==> src/rtl/cpu_pipe_pkg.sv <==
// ---------------------------------------------------------------------------
// cpu_pipe_pkg
// Shared types and constants for the CPU pipeline stages.
//   DEF_DW / DEF_RW : default data width and register-number width
//   wb_entry_t      : layout of one MEM/WB entry at the default widths
//   state_t         : skid-stage occupancy, encoded as {main.valid, skid.valid}
//   entry_width()   : flat bit width of an entry for arbitrary DW/RW
// ---------------------------------------------------------------------------
package cpu_pipe_pkg;

    localparam int DEF_DW = 32;
    localparam int DEF_RW = 5;

    // Field order matches the flat packing used by memwb_skid_stage.
    typedef struct packed {
        logic              wreg;
        logic              m2reg;
        logic [DEF_DW-1:0] alu;
        logic [DEF_DW-1:0] mo;
        logic [DEF_DW-1:0] wdata;
        logic [DEF_RW-1:0] rn;
    } wb_entry_t;

    // The encoding is the pair of valid bits itself, so the state costs no
    // extra flops.
    typedef enum logic [1:0] {
        ST_EMPTY = 2'b00,
        ST_BUSY  = 2'b10,
        ST_FULL  = 2'b11
    } state_t;

    function automatic int entry_width(input int dw, input int rw);
        return 2 + 3 * dw + rw;
    endfunction

endpackage

==> src/rtl/wb_entry_reg.sv <==
// ---------------------------------------------------------------------------
// wb_entry_reg
// One pipeline entry: a W-bit payload plus a valid bit.
//   clk, clrn : clock (rising edge), asynchronous active-low reset
//   load      : capture d and set valid (wins over clear)
//   clear     : drop valid; payload is kept as-is
//   d         : payload to capture
//   valid, q  : registered valid bit and payload (both 0 after reset)
// ---------------------------------------------------------------------------
module wb_entry_reg #(
    parameter int W = 8
) (
    input  logic         clk,
    input  logic         clrn,
    input  logic         load,
    input  logic         clear,
    input  logic [W-1:0] d,
    output logic         valid,
    output logic [W-1:0] q
);

    always_ff @(posedge clk or negedge clrn) begin
        if (!clrn) begin
            valid <= 1'b0;
            q     <= '0;
        end else if (load) begin
            valid <= 1'b1;
            q     <= d;
        end else if (clear) begin
            valid <= 1'b0;
        end
    end

endmodule

==> src/rtl/memwb_skid_stage.sv <==
// ---------------------------------------------------------------------------
// memwb_skid_stage
// MEM/WB pipeline register with a valid/ready handshake and a 2-entry skid
// buffer, synchronous flush and write-back data pre-selection.
//
// Handshake: a transfer happens on a rising edge where valid and ready are
// both 1. in_ready is registered (no combinational path from out_ready), and
// in_valid/out_valid never depend on the same-cycle ready of their partner.
//
// Ports:
//   clk, clrn        : clock (rising edge), asynchronous active-low reset
//   flush            : synchronous; drops held entries and the current input
//   in_valid/in_ready: MEM-side handshake
//   in_wreg, in_m2reg, in_alu, in_mo, in_rn : MEM-side entry fields
//   out_valid/out_ready: WB-side handshake
//   out_wreg, out_m2reg, out_alu, out_mo, out_wdata, out_rn : WB-side entry
//   dbg_state        : current occupancy (cpu_pipe_pkg::state_t encoding)
//   fwd_hit, fwd_rn, fwd_data : ID-stage bypass, only when MEMWB_FWD_EN is
//                      defined
// ---------------------------------------------------------------------------
module memwb_skid_stage
    import cpu_pipe_pkg::*;
#(
    parameter int DW        = DEF_DW,
    parameter int RW        = DEF_RW,
    parameter bit ZERO_SKIP = 1'b1
) (
    input  logic          clk,
    input  logic          clrn,
    input  logic          flush,
    input  logic          in_valid,
    output logic          in_ready,
    input  logic          in_wreg,
    input  logic          in_m2reg,
    input  logic [DW-1:0] in_alu,
    input  logic [DW-1:0] in_mo,
    input  logic [RW-1:0] in_rn,
    output logic          out_valid,
    input  logic          out_ready,
    output logic          out_wreg,
    output logic          out_m2reg,
    output logic [DW-1:0] out_alu,
    output logic [DW-1:0] out_mo,
    output logic [DW-1:0] out_wdata,
    output logic [RW-1:0] out_rn,
    output logic [1:0]    dbg_state
`ifdef MEMWB_FWD_EN
    ,
    output logic          fwd_hit,
    output logic [RW-1:0] fwd_rn,
    output logic [DW-1:0] fwd_data
`endif
);

    localparam int EW = entry_width(DW, RW);

    logic [EW-1:0] in_pack;
    logic [EW-1:0] main_d;
    logic [EW-1:0] main_q;
    logic [EW-1:0] skid_q;
    logic          main_v;
    logic          skid_v;
    logic          main_load;
    logic          main_clear;
    logic          main_from_skid;
    logic          skid_load;
    logic          skid_clear;
    logic          main_wreg;
    logic          cap_wreg;
    logic [DW-1:0] cap_wdata;
    logic          rdy_q;
    logic          accept;
    logic          pop;
    state_t        state;
    state_t        next_state;

    // Capture-time decode: register-0 writes become bubbles-for-the-regfile,
    // and the write-back mux is resolved here so WB sees a single data bus.
    assign cap_wreg  = in_wreg & ~(ZERO_SKIP & (in_rn == '0));
    assign cap_wdata = in_m2reg ? in_mo : in_alu;
    assign in_pack   = {cap_wreg, in_m2reg, in_alu, in_mo, cap_wdata, in_rn};

    assign state  = state_t'({main_v, skid_v});
    assign accept = in_valid & rdy_q & ~flush;
    assign pop    = main_v & out_ready;

    always_comb begin
        next_state     = state;
        main_load      = 1'b0;
        main_clear     = 1'b0;
        main_from_skid = 1'b0;
        skid_load      = 1'b0;
        skid_clear     = 1'b0;
        case (state)
            ST_EMPTY: begin
                if (accept) begin
                    main_load  = 1'b1;
                    next_state = ST_BUSY;
                end
            end
            ST_BUSY: begin
                if (accept && pop) begin
                    main_load  = 1'b1;
                end else if (accept) begin
                    skid_load  = 1'b1;
                    next_state = ST_FULL;
                end else if (pop) begin
                    main_clear = 1'b1;
                    next_state = ST_EMPTY;
                end
            end
            ST_FULL: begin
                // in_ready is 0 here, so only the pop can move us.
                if (pop) begin
                    main_load      = 1'b1;
                    main_from_skid = 1'b1;
                    skid_clear     = 1'b1;
                    next_state     = ST_BUSY;
                end
            end
            default: begin
                // Skid valid without main valid cannot arise; recover to empty.
                main_clear = 1'b1;
                skid_clear = 1'b1;
                next_state = ST_EMPTY;
            end
        endcase
        // Flush overrides everything: valid bits drop, payloads stay put.
        // A pop in the same cycle has already been seen by WB.
        if (flush) begin
            main_load  = 1'b0;
            skid_load  = 1'b0;
            main_clear = 1'b1;
            skid_clear = 1'b1;
            next_state = ST_EMPTY;
        end
    end

    assign main_d = main_from_skid ? skid_q : in_pack;

    // Ready is registered from the next state so WB stalls never reach MEM
    // combinationally; the skid entry absorbs the one beat in flight.
    always_ff @(posedge clk or negedge clrn) begin
        if (!clrn) begin
            rdy_q <= 1'b1;
        end else begin
            rdy_q <= (next_state != ST_FULL);
        end
    end

    wb_entry_reg #(.W(EW)) u_main (
        .clk   (clk),
        .clrn  (clrn),
        .load  (main_load),
        .clear (main_clear),
        .d     (main_d),
        .valid (main_v),
        .q     (main_q)
    );

    wb_entry_reg #(.W(EW)) u_skid (
        .clk   (clk),
        .clrn  (clrn),
        .load  (skid_load),
        .clear (skid_clear),
        .d     (in_pack),
        .valid (skid_v),
        .q     (skid_q)
    );

    assign {main_wreg, out_m2reg, out_alu, out_mo, out_wdata, out_rn} = main_q;

    assign in_ready  = rdy_q;
    assign out_valid = main_v;
    assign out_wreg  = main_wreg & main_v;
    assign dbg_state = state;

`ifdef MEMWB_FWD_EN
    assign fwd_hit  = main_v & main_wreg;
    assign fwd_rn   = out_rn;
    assign fwd_data = out_wdata;
`endif

endmodule

==> config.mk <==
export PLATFORM = ihp-sg13g2
export DESIGN_NAME = memwb_skid_stage
export DESIGN_NICKNAME = d
export VERILOG_FILES = /design/src/rtl/cpu_pipe_pkg.sv /design/src/rtl/wb_entry_reg.sv /design/src/rtl/memwb_skid_stage.sv
export SDC_FILE = /design/constraint.sdc
export NUM_CORES = 1
export LEC_CHECK = 0
export ABC_AREA = 1
export BUFFER_PORTS_ARGS = -buffer_cell sg13g2_buf_2
export CORE_MARGIN = 20
export CORE_UTILIZATION = 60
export DETAILED_ROUTE_END_ITERATION = 8
export GPL_TIMING_DRIVEN = 0
export PLACE_DENSITY_LB_ADDON = 0.3
export SYNTH_ARGS = -nofsm -noshare
export SYNTH_HDL_FRONTEND = slang
export SYNTH_SLANG_ARGS = --single-unit
==> constraint.sdc <==
create_clock -name clk -period 2.1 [get_ports clk]
set_clock_uncertainty 0.2 [all_clocks]
set_input_delay 0.105 -clock clk [delete_from_list [all_inputs] [get_ports clk]]
set_output_delay 0.105 -clock clk [all_outputs]
set_load 0.01 [all_outputs]
==> Yosys cells after proc, flatten, opt, wreduce, memory -nomap -nowiden <==
Cells that the tools add are included.
{ "op_classes": {"muxes": 28, "n_bitwise": 7, "n_reduce_logical": 7, "n_eq_ne": 3} }
{ "ops": {"columns": ["operator", "count"], "rows": [
  ["2-to-1 mux 103 bit", 1],
  ["2-to-1 mux 32 bit", 1],
  ["2-to-1 mux 1 bit", 16],
  ["2-to-1 mux 2 bit", 6],
  ["one-hot mux 2 bit (3 select lines)", 1],
  ["bitwise AND 1 bit", 5],
  ["zero test 5 bit", 1],
  ["== test 2 bit, second input constant", 2],
  ["one-hot mux 1 bit (2 select lines)", 2],
  ["nonzero test 2 bit", 2],
  ["OR reduction 2 bit", 2],
  ["one-hot mux 1 bit (3 select lines)", 1],
  ["zero test 2 bit", 1],
  ["!= test 2 bit, second input constant", 1],
  ["inverter 1 bit", 2],
  ["logical AND 1 bit", 1]
]} }
{ "word_totals": {"input_bits": 76, "wordCells": 50, "regBits": 209, "out_inout_bits": 107} }

==> Logic depth before layout (Yosys ltp) <==
Gate-level depths: netlist of the first run.
{ "depth": {"word_depth": 8, "ltp_mapped": 9, "depth_no_buf": 7} }

==> By module <==
Synthesis of the first run repeated with hierarchy kept, for this count alone.
{ "hier_totals": {"cells_unflattened": 1166, "hier_area_um2": 20110.8} }
{ "by_module_without_submodules": {"columns": ["mod", "seq_area_each_um2", "instances", "cells_each", "area_per_inst_um2"], "rows": [
  ["wb_entry_reg", 5094.8, 2, 440, 8426.1],
  ["memwb_skid_stage", 49.0, 1, 286, 3258.7]
]} }

==> Worst setup path after synthesis of the first run <==
OpenSTA, ideal clock, no wires.
{ "synth_path": {"path_type": "register to register", "startpoint": "register u_main.valid", "endpoint": "register u_main.q[29]", "setup_time_ps": 126, "arrival_ps": 836, "path_stages_with_launch": 10, "setup_slack_ps": 938, "synth_period_minus_slack_ps": 1162, "n_path_buf": 3, "t_required_ps": 1774, "cell_sequence": "dfrbpq_1 > inv_2 > nand2_1 > nand3_1 > nor2_2 > buf_8 > buf_16 > buf_8 > nand2_1 > o21ai_1"} }
{ "synth_via": {"elab_chain_len": 5, "word_cells_on_any_way": 11, "cone_classes": "eq/ne: 2; mux: 6; bitwise: 1; reduce/logical: 2"} }
{ "synth_rtl": {"columns": ["element", "line", "rtl"], "rows": [
  ["start: declaration", "wb_entry_reg.sv:18", "output logic valid,"],
  ["start signal: assignment", "wb_entry_reg.sv:24", "valid <= 1'b0;"],
  ["start signal: assignment", "wb_entry_reg.sv:27", "valid <= 1'b1;"],
  ["start signal: assignment", "wb_entry_reg.sv:30", "valid <= 1'b0;"],
  ["bitwise AND 1 bit", "memwb_skid_stage.sv:85", "assign pop = main_v & out_ready;"],
  ["logical AND 1 bit", "memwb_skid_stage.sv:102", "if (accept && pop) begin"],
  ["2-to-1 mux 1 bit", "memwb_skid_stage.sv:102", null],
  ["one-hot mux 1 bit (3 select lines)", "memwb_skid_stage.sv:94", "case (state)"],
  ["2-to-1 mux 1 bit", "memwb_skid_stage.sv:130", "if (flush) begin"],
  ["end signal: assignment", "wb_entry_reg.sv:25", "q <= '0;"],
  ["end signal: assignment", "wb_entry_reg.sv:28", "q <= d;"],
  ["end: declaration", "wb_entry_reg.sv:19", "output logic [W-1:0] q"]
]} }
Several ways; a longest one is shown, not always the timed one.
A chain may end at the register's enable or synchronous reset.

==> Worst setup path after layout of the first run <==
{ "layout_path": {"startpoint": "register u_main.valid", "endpoint": "register u_main.q[90]"} }
Same word-level chain as after synthesis.

==> results of run 1 <==
[layer usage]
layer,wire [um],vias up,share of wire [%]
Metal1,-,4663,-
Metal2,23300,4469,51
Metal3,19600,337,43
Metal4,2430,2,5.3
Metal5,41,-,0.090
[worst paths after layout]
path                            endpoint  slack (ps)     startpoint  depth (start not counted)
max                         u_main.q[90]         180   u_main.valid                         10
min in group asynchronous   u_skid.q[51]         150           clrn                          3
max reg2reg                 u_main.q[90]         180   u_main.valid                         10
max in group asynchronous   u_main.q[84]         820           clrn                          6
min                          u_skid.q[6]          30       in_m2reg                          4
min reg2reg                u_skid.q[100]          90  u_skid.q[100]                          2
[flip-flops by register name (all words and copies together) (netlist names)]
signal / count
u_main.q: 103
in_ready: 1
u_skid.valid: 1
u_skid.q: 103
u_main.valid: 1
[critical path, stage by stage, from the launching register on]
cell and delay, ps:
dfrbpq_1 250, inv_2 70, nand2_1 40, nand3_1 130
nor2_2 90, buf_8 110, buf_8 90, buf_1 290
buf_8 160, buf_1 210, a21oi_1 140
[kinds of logic after synthesis]
kind of cell / after synthesis
AND/OR/NAND/NOR: 395
buffers and inverters: 285
AO/OA/AOI/OAI: 276
flip-flops: 209
multiplexers: 32
[cells in the final DEF, fill, tap and decap left out, drive strengths merged]
cell type and instances:
mux2 32, nand2b 1, nor2b 2, nor2 81, a21oi 77, inv 110
nor3 3, nand2 305, dlygate4sd3 75, nand3 3, buf 498, o21ai 199
dfrbpq 209
[power groups by stage]
stage | clock [mW] | sequential (mW) | combinational, mW
2_1_floorplan | 0 | 6.78 | 0.882
3_3_place_gp | 0 | 6.87 | 1.42
3_5_place_dp | 0 | 6.86 | 1.51
4_1_cts | 3.32 | 6.83 | 1.62
5_1_grt | 3.45 | 6.89 | 1.80
6_report | 3.33 | 6.83 | 1.63
[timing repair]
item / in CTS / in global routing
setup endpoints to repair: 0 / 37
resized for setup: 0 / 1
hold buffers: 75 / 0
hold endpoints to repair: 194 / 0
[per-stage QoR]
stage	hold WS (ps)	power (mW)	worst slack (ps)	setup TNS, ps
floorplan	2.01	7.66	938	0
global placement	78.8	8.29	-1000	-196200
detailed placement	82.8	8.37	53.5	0
CTS	8.74	11.8	7.22	0
global route	21.8	12.1	58.8	0
finish	25.8	11.8	184	0
[layout make-up]
type / instances / area, sq um
clock inverter: 1 / 5.44
timing repair buffer: 363 / 3650
fill: 1195 / 6190
clock buffer: 34 / 1430
inverter: 109 / 595
buffer: 176 / 1790
sequential: 209 / 10200
multi-input combinational: 703 / 5990
==> results.tsv, run 1 <==
stage	metric	value	unit
synth	ys_types	20	
floorplan	pin_count	183	
layout	nets	1670	
global_routing	grt-ovfl-total	0	
hold_path	min_path_type	in -> reg	
synth	netlist_instances	1197	
synth	synthSimpleGateAreaFrac	15.6	%
sta	setup_viol	0	
sta	drv_fanout	0	
global_routing	grt_max_degree	11	
synth	synth_common_cells	nand2_1 (303), dfrbpq_1 (209), o21ai_1 (199)	
floorplan	core_area	29900	sq um
synth	yosys_register_bits	209	
run	maxCapViolCount	0	
global_routing	antenna_found_initial	0	
floorplan	die_h	216	um
layout	num_antenna_cells	0	
drt	dr_total_vias	9471	
floorplan	dieArea	46700	sq um
synth	synth_compound_area_share	13.5	%
sta	slew_headroom	86.5	%
power	p_leak	590	nW
drt	drt_iter0_drc	544	
global_routing	use_metal2	31.6	%
global_routing	gr-usage-all-layers	12.6	%
synth	synth_xor_area_share	0	%
global_routing	grt_pass1_vias	9603	
sta	slew_viol_final	0	
critical_path	critPathKind	reg -> reg	
layout	instances_no_fill	1595	
clock_network	numCtsBuffers	32	
synth	syn_area	18600	sq um
clock_network	post-cts-setup-buffers	0	
drt	wl_per_cell	28.5	um
clock_network	h-tree-depth	2	
clock_network	cts.sinks	209	
clock_network	clk_latency	300	ps
place	place_area	21000	sq um
sta	min_period	1920	ps
synth	avgSynthCellArea	15.5	sq um
clock_network	cts-root-buf	buf_8	
global_routing	grt_util_metal3	19.4	%
clock_network	clk_pin_slew_worst_paths	30	ps
sta	clock.fmax	0.522	GHz
critical_path	critical_path_required	2060	ps
drt	ant_nets	0	
critical_path	critPathLaunchType	register	
power	powerDensity	498	nW/um^2
synth	synth_mux_area_share	3.12	%
critical_path	crit_path_max_fanout	8	
global_routing	busiest_layer	Metal2	
synth	synthesis.nets	1273	
clock_network	clock_path_buffers	3	
floorplan	die_w	216	um
drt	drc	0	
drt	dr.pass1.iters	4	
synth	synth_most_common_cell	nand2_1	
layout	fin_util	79.3	%
status	status	finished clean	
power	p_comb_share	13.8	%
synth	yosys.area.top_type	dfrbpq_1	
synth	seq_area_frac_synth	55.0	%
power	swShare	19.4	%
power	p_clk_share	28.3	%
place	gp_congestion	0.544	
floorplan	nWellTaps	0	
floorplan	num_rows	45	
synth	synth_top_area_share	55.0	%
layout	post-route-cell-area	23700	sq um
sta	rsz0062_at_grt	no	
power	ir_worst_vdd	9.70	mV
layout	drive_gt1_share	18.0	%
place	numPortBuffers	181	
layout	area_growth	27.3	%
power	power_frac_seq	57.9	%
critical_path	critical_path_arrival	1880	ps
critical_path	crit_path_end_kind	register	
sta	finalHoldViolations	0	
place	dpl.cell_count	1484	
drt	via_per_inst	5.94	
power	p_sw	2.29	mW
global_routing	grt_pass1_wl	68400	um
synth	yosys_warnings	1	
clock_network	cts_tree	done	
place	dp_hpwl	34400	um
synth	yosys-top-cells-area	dfrbpq_1 (55%), nand2_1 (12%), o21ai_1 (9.7%)	
synth	synth_comb_area_leader	simple AND/OR/NAND/NOR gates	
global_routing	gr-usage-metal4	0.747	%
power	internal_power	9.51	mW
sta	tightest_slew	338	ps
floorplan	initial_utilization	62.3	%
synth	ys.flop_type	dfrbpq_1	
sta	post-route-period-util	91.2	%
drt	wirelength	45500	um
Note: power is estimated with default switching activity, not from simulation.
==> run 2, diff against run 1 <==
ABC_CLOCK_PERIOD_IN_PS = 1730   (was not set)
CORE_UTILIZATION = 51   (was 60)
clock period = 1.73 ns   (was 2.1 ns; I/O delays follow)
==> run 2 against run 1 <==
  * Non-clock buffer count stayed put
  * Sequential power is 21% higher
  * Critical path type is now in -> reg
  * Die area is 14% higher
  * Critical endpoint is now u_skid.valid
  * Register-to-register slack worse by 70 ps
  * Clock power is 22% higher
  * Worst hold slack worse by 6.8 ps
  * Highest routed layer unchanged
  * Wire length is 1.5% lower
==> results.tsv, run 2 (synthesis gave the netlist of run 1 again) <==
stage	metric	value	unit	change
status	status	finished clean		
floorplan	num_rows	49		+8.9%
global_routing	grt_pass1_wl	68300	um	-0.21%
global_routing	grt-ovfl-total	0		unchanged
global_routing	gr-usage-all-layers	10.9	%	-1.6 points
critical_path	setup.worst_path.end	u_skid.valid		
drt	wirelength	44800	um	-1.5%
layout	num_antenna_cells	0		unchanged
power	p_sw	2.74	mW	+20%
sta	hold_slack	19.1	ps	-6.78 ps
power	p_comb_share	13.7	%	about the same
place	dpl.cell_count	1484		unchanged
floorplan	nWellTaps	0		unchanged
clock_network	numCtsBuffers	32		unchanged
sta	tns	0	ps	unchanged
global_routing	antenna_found_initial	0		unchanged
drt	dr_total_vias	9250		-2.3%
sta	slew_headroom	89.4	%	+2.9 points
sta	finalHoldViolations	0		unchanged
critical_path	crit_path_end_kind	register		
clock_network	h-tree-depth	2		unchanged
place	pre_cts_ws	-276	ps	-330 ps
floorplan	initial_utilization	52.7	%	-9.5 points
place	gp_congestion	0.542		-0.39%
critical_path	worstReg2RegEnd	u_skid.valid		
power	p_clk_share	28.3	%	about the same
sta	clock.fmax	0.593	GHz	
critical_path	crit_cells	8		-2
drt	drt-metal2-wl	23400	um	+0.14%
critical_path	reg2reg_from	u_main.valid		
critical_path	cp_common_cell	dlygate4sd3_1		
layout	drive_gt1_share	19.4	%	+1.4 points
power	ir_worst_vdd	8.74	mV	-9.8%
layout	multi_input_area	5990	sq um	unchanged
clock_network	cts.sinks	209		unchanged
floorplan	die_h	231	um	+6.9%
critical_path	critPathKind	in -> reg		
critical_path	slowest_stage	dlygate4sd3_1		
sta	tightest_slew	266	ps	-72.4 ps
hold_path	min_path_type	in -> reg		
layout	fill_cells	1732		+45%
drt	metal4WireLength	1630	um	-33%
sta	slew_viol_final	0		unchanged
clock_network	cts-root-buf	buf_8		
drt	ant_nets	0		unchanged
critical_path	critical_path_required	1710	ps	-350 ps
clock_network	clock_path_buffers	3		unchanged
sta	drv_fanout	0		unchanged
layout	area_growth	27.7	%	
sta	min_period	1690	ps	
critical_path	ff2ff_setup_slack	110	ps	-70 ps
layout	register_area	10200	sq um	about the same
layout	final_common_cell	nand2_1		
power	internal_power	11.6	mW	+21%
critical_path	crit_path_start	out_ready		
drt	highest_layer	Metal5		
layout	nets	1670		unchanged
drt	dr.pass1.iters	5		+1
drt	via_per_inst	5.80		-2.3%
clock_network	clk_latency	300	ps	about the same
critical_path	critical-path-top-delay-family	buffers and inverters		
drt	drt_iter0_drc	436		-20%
run	maxCapViolCount	0		unchanged
layout	final_cell_mix	nand2_1 (303), buf_2 (229), dfrbpq_1 (208)		
critical_path	crit_chain	dlygate4sd3_1 > buf_2 > inv_1 > nand2_2 > nor2_2 > dlygate4sd3_1 > nor2b_1 > dlygate4sd3_1		
critical_path	r2r_cells	5		-5
floorplan	pin_count	183		unchanged
drt	drc	0		unchanged
global_routing	grt_pass1_vias	9668		+0.68%
drt	wl_metal3	19800	um	+0.69%
critical_path	critical_path_arrival	1670	ps	-210 ps
critical_path	max_stage_delay	410	ps	+120 ps
floorplan	die_w	231	um	+6.9%
clock_network	clk_pin_slew_worst_paths	30	ps	about the same
place	numPortBuffers	181		unchanged
clock_network	cts_tree	done		
power	swShare	19.2	%	-0.21 points
sta	post-route-period-util	97.4	%	
place	dp_hpwl	34800	um	+1.1%
critical_path	critPathLaunchType	primary input		
floorplan	core_area	35300	sq um	+18%
global_routing	grt_max_degree	9		-2
power	p_leak	905	nW	+53%
sta	rsz0062_at_grt	no		
sta	fin_ws	44.9	ps	-139 ps
drt	wl_per_cell	28.1	um	-1.5%
sta	setup_viol	0		unchanged
power	power_frac_seq	58.0	%	about the same
power	powerDensity	602	nW/um^2	+21%
critical_path	crit_path_max_fanout	3		-5
layout	instances_no_fill	1595		unchanged
layout	reg.largest.list	u_main.q: 103 flops, u_skid.q: 103 flops		
critical_path	crit_buf_inv	5		-1
floorplan	dieArea	53400	sq um	+14%
power	power	14.3	mW	+21%
[run 2: cell count changes in the layout (fill, tap and decap cells not counted)]
cell           previous run  this run
buf_1                   217       195
buf_2                   211       229
buf_4                    17        19
buf_8                    23        24
dfrbpq_1                209       208
dfrbpq_2                  0         1
dlygate4sd3_1            75        76
[run 2: routing by layer]
| layer | vias up | track usage, % |
|---|---|---|
| Metal5 | - | 0 |
| Metal4 | 2 | 0.463 |
| Metal3 | 234 | 17.3 |
| Metal2 | 4355 | 27.0 |
| Metal1 | 4659 | - |
[run 2: per-stage QoR]
step | utilization (%) | cell area [sq um]
after floorplan | - | 18600
after global placement | 57.4 | 20200
after detailed placement | 59.5 | 21000
after CTS | 67.2 | 23700
after global routing | 67.3 | 23800
final | 67.3 | 23800
[run 2: final cells by class]
| class | count | share of cell area [%] |
|---|---|---|
| clock inverter | 1 | 0.0229 |
| timing repair buffer | 363 | 15.6 |
| inverter | 109 | 2.50 |
| clock buffer | 34 | 6.03 |
| sequential | 209 | 43.1 |
| buffer | 176 | 7.51 |
| multi-input combinational | 703 | 25.2 |
[run 2: what timing repair did]
item / 4_1_cts / 5_1_grt
endpoints found under the setup margin: 85 / 106
hold endpoints to repair: 204 / 0
gates cloned: 0 / 0
gates resized for setup: 8 / 19
setup buffers: 0 / 0
hold buffers: 76 / 0
[run 2: worst min-delay path: cells and delay by family]
kind / cells / cell delay (ps)
muxes: 1 / 130
and+or+nand+nor: 1 / 40
AOI/OAI and AO/OA: 1 / 70
buffers and inverters: 2 / 160
[run 2: worst min path at each step]
stage | startpoint | endpoint | slack, ps | cells after the start
floorplan | clrn | in_ready | -20 | 0
global placement | u_skid.q[51] | u_skid.q[51] | 80 | 2
detailed placement | u_skid.q[0] | u_skid.q[0] | 80 | 2
CTS | in_m2reg | u_skid.q[6] | 5 | 5
global route | in_m2reg | u_skid.q[5] | 20 | 5
finish | in_m2reg | u_skid.q[6] | 20 | 5
[run 2: power groups by stage]
stage	Combinational, mW	Sequential [mW]	Clock [mW]
2_1_floorplan	1.07	8.23	0
6_report	1.95	8.29	4.05
5_1_grt	2.17	8.37	4.21
4_1_cts	1.95	8.29	4.05
3_5_place_dp	1.82	8.33	0
3_3_place_gp	1.73	8.35	0
==> run 3, diff against run 2 <==
CORE_UTILIZATION = 52   (was 51)
SYNTH_HIERARCHICAL = 1   (was not set)
==> run 3 against run 2 <==
  * Synthesized cell count fell by 2.6%
  * Count of clock-buffer cells in the layout did not move
  * Clock power barely moved
  * Global-route usage rose by 0.095 points
  * Via count fell by 2.3%
==> results.tsv, run 3 <==
stage	metric	value	unit	change
status	status	finished clean		
sta	clock.fmax	0.590	GHz	-0.63%
drt	wl_metal3	20900	um	+5.6%
synth	synth_most_common_cell	nand2_1		
synth	synthesis.nets	1242		-2.4%
synth	yosys_register_bits	209		unchanged
critical_path	crit_path_max_fanout	3		unchanged
drt	dr.pass1.iters	5		unchanged
synth	seq_area_frac_synth	50.9	%	-4.1 points
critical_path	r2r_cells	12		+7
clock_network	h-tree-depth	2		unchanged
synth	synth_common_cells	nand2_1 (419), nand2_2 (240), dfrbpq_1 (209)		
critical_path	worstReg2RegEnd	u_skid/q[32]		
critical_path	critical_path_arrival	1690	ps	+20 ps
hold_path	min-delay-start	in_valid		
layout	drive_gt1_share	36.1	%	+17 points
floorplan	dieArea	56000	sq um	+5.0%
synth	ys.flop_type	dfrbpq_1		
drt	wirelength	46700	um	+4.3%
sta	drv_fanout	0		unchanged
drt	via_per_inst	5.78		-0.25%
place	pre_cts_ws	-450	ps	-174 ps
floorplan	initial_utilization	53.1	%	+0.42 points
power	powerDensity	607	nW/um^2	+0.90%
clock_network	cts_tree	done		
layout	final_common_cell	nand2_1		
synth	yosys_warnings	5		+4
drt	drt_iter0_drc	537		+23%
sta	slew_viol_final	0		unchanged
global_routing	grt_pass1_vias	9488		-1.9%
drt	ant_nets	0		unchanged
floorplan	die_h	237	um	+2.4%
layout	instances_no_fill	1562		-2.1%
run	maxCapViolCount	0		unchanged
critical_path	reg2reg_from	u_main/valid		
layout	final_cell_mix	nand2_1 (419), nand2_2 (240), buf_2 (227)		
floorplan	nWellTaps	0		unchanged
sta	finalHoldViolations	0		unchanged
place	dpl.cell_count	1449		-2.4%
global_routing	gr-usage-all-layers	11.0	%	+0.095 points
critical_path	crit_path_start	in_m2reg		
clock_network	cts-root-buf	buf_8		
sta	post-route-period-util	98.0	%	+0.62 points
clock_network	clock_path_buffers	3		unchanged
floorplan	num_rows	51		+4.1%
clock_network	cts.sinks	209		unchanged
drt	dr_total_vias	9036		-2.3%
synth	synth_top_area_share	50.9	%	-4.1 points
drt	drt-metal2-wl	24200	um	+3.6%
floorplan	pin_count	183		unchanged
critical_path	critPathKind	in -> reg		
synth	netlist_instances	1166		-2.6%
sta	tightest_slew	308	ps	+42.3 ps
hold_path	min_path_type	in -> reg		
place	numPortBuffers	182		+0.55%
drt	drc	0		unchanged
place	dp_hpwl	36800	um	+5.7%
hold_path	min_to	u_skid/q[9]		
clock_network	clk_latency	300	ps	about the same
sta	min_period	1700	ps	+10.7 ps
global_routing	antenna_found_initial	0		unchanged
layout	area_growth	26.0	%	
critical_path	critPathLaunchType	primary input		
global_routing	grt_pass1_wl	70100	um	+2.7%
layout	num_antenna_cells	0		unchanged
layout	reg.largest.list	u_main/q: 103 flops, u_skid/q: 103 flops		
floorplan	core_area	37800	sq um	+7.2%
clock_network	clk_pin_slew_worst_paths	30	ps	about the same
critical_path	ff2ff_setup_slack	90	ps	-20 ps
clock_network	numCtsBuffers	32		unchanged
place	gp_congestion	0.524		-3.2%
global_routing	grt_max_degree	9		unchanged
layout	nets	1637		-2.0%
drt	metal4WireLength	1610	um	-1.2%
critical_path	crit_path_end_kind	register		
synth	syn_area	20100	sq um	+8.1%
critical_path	critical_path_required	1720	ps	about the same
sta	rsz0062_at_grt	no		
floorplan	die_w	237	um	+2.4%
power	power	15.4	mW	+7.6%
synth	yosys.area.top_type	dfrbpq_1		
drt	wl_per_cell	29.9	um	+6.5%
sta	fin_ws	34.3	ps	-10.7 ps
hold_path	holdPathStages	7		+2
power	p_leak	1010	nW	+12%
power	ir_worst_vdd	38.2	mV	+340%
synth	yosys-top-cells-area	dfrbpq_1 (51%), nand2_1 (15%), nand2_2 (13%)		
synth	avgSynthCellArea	17.2	sq um	+11%
sta	setup_viol	0		unchanged
global_routing	grt-ovfl-total	0		unchanged
sta	hold_slack	74.4	ps	+55.3 ps
synth	ys_types	18		-10%
sta	slew_headroom	87.7	%	-1.7 points
==> run 3: cell count changes after synthesis, moves of 2 or more <==
cell	delta
nor2_2	-2
buf_4	-7
a21oi_1	-43
buf_16	+21
nand2_1	+116
inv_1	-65
inv_8	+2
o21ai_1	-165
mux2_1	+37
buf_1	-108
nor2_1	-42
nor2b_1	-2
nand2_2	+238
buf_2	-10
==> run 3: report_power, final <==
part           internal [mW]  switching (mW)
Combinational           1.19            1.18
Sequential              8.43           0.531
Clock                   2.63            1.43
==> run 3: routing by layer <==
layer / track usage, % / part of all wire [%]
Metal2: 27.1 / 52
Metal3: 17.8 / 45
Metal4: 0.204 / 3.4
Metal5: 0 / 0.028
==> run 3: worst max-delay path by stage <==
| stage | cells after the start | slack [ps] | end |
|---|---|---|---|
| after CTS | 11 | 0.5 | u_main/q[19] |
| after global placement | 1 | -1460 | u_main/q[13] |
| final | 9 | 30 | u_skid/q[6] |
| after global routing | 10 | 0.9 | u_main/q[70] |
| after detailed placement | 11 | -450 | u_main/q[73] |
| after floorplan | 10 | 480 | u_skid/q[31] |
==> run 3: logic make-up after synthesis <==
group                  Yosys count  share of synthesized area, %
AO/OA/AOI/OAI                   67                          3.02
multiplexers                    69                          6.23
AND/OR/NAND/NOR                705                          29.9
flip-flops                     209                          50.9
buffers and inverters          116                          9.99
==> run 3: layout make-up <==
| cell class | instances | area (sq um) |
|---|---|---|
| plain buffers | 71 | 1740 |
| clock buffers | 34 | 1430 |
| clock inverters | 1 | 5.44 |
| fillers | 1805 | 12500 |
| inverters | 45 | 270 |
| multi-input cells | 841 | 7880 |
| flip-flops and latches | 209 | 10200 |
| repair buffers | 361 | 3780 |
==> run 3: through the flow <==
| step | area [sq um] | utilization [%] | TNS [ps] |
|---|---|---|---|
| final | 25300 | 67.0 | 0 |
| after global routing | 25300 | 67.0 | 0 |
| after CTS | 25300 | 66.8 | 0 |
| after detailed placement | 22500 | 59.4 | -42460 |
| after global placement | 21800 | 57.5 | -287420 |
| after floorplan | 20100 | - | 0 |
==> run 3: repair_timing <==
| item | in CTS | in global routing |
|---|---|---|
| endpoints found under the setup margin | 144 | 100 |
| endpoints found under the hold margin | 198 | 0 |
| setup buffers | 0 | 0 |
| hold buffers | 78 | 0 |
| pin swaps | 0 | 1 |
| gates resized for setup | 33 | 15 |
==> run 3: critical path, stage by stage <==
cell           delay, ps
dlygate4sd3_1        360
buf_2                 90
buf_4                 90
dlygate4sd3_1        400
nand2_1               70
o21ai_1               70
dlygate4sd3_1        420
nand2_1               60
nand2_1               50
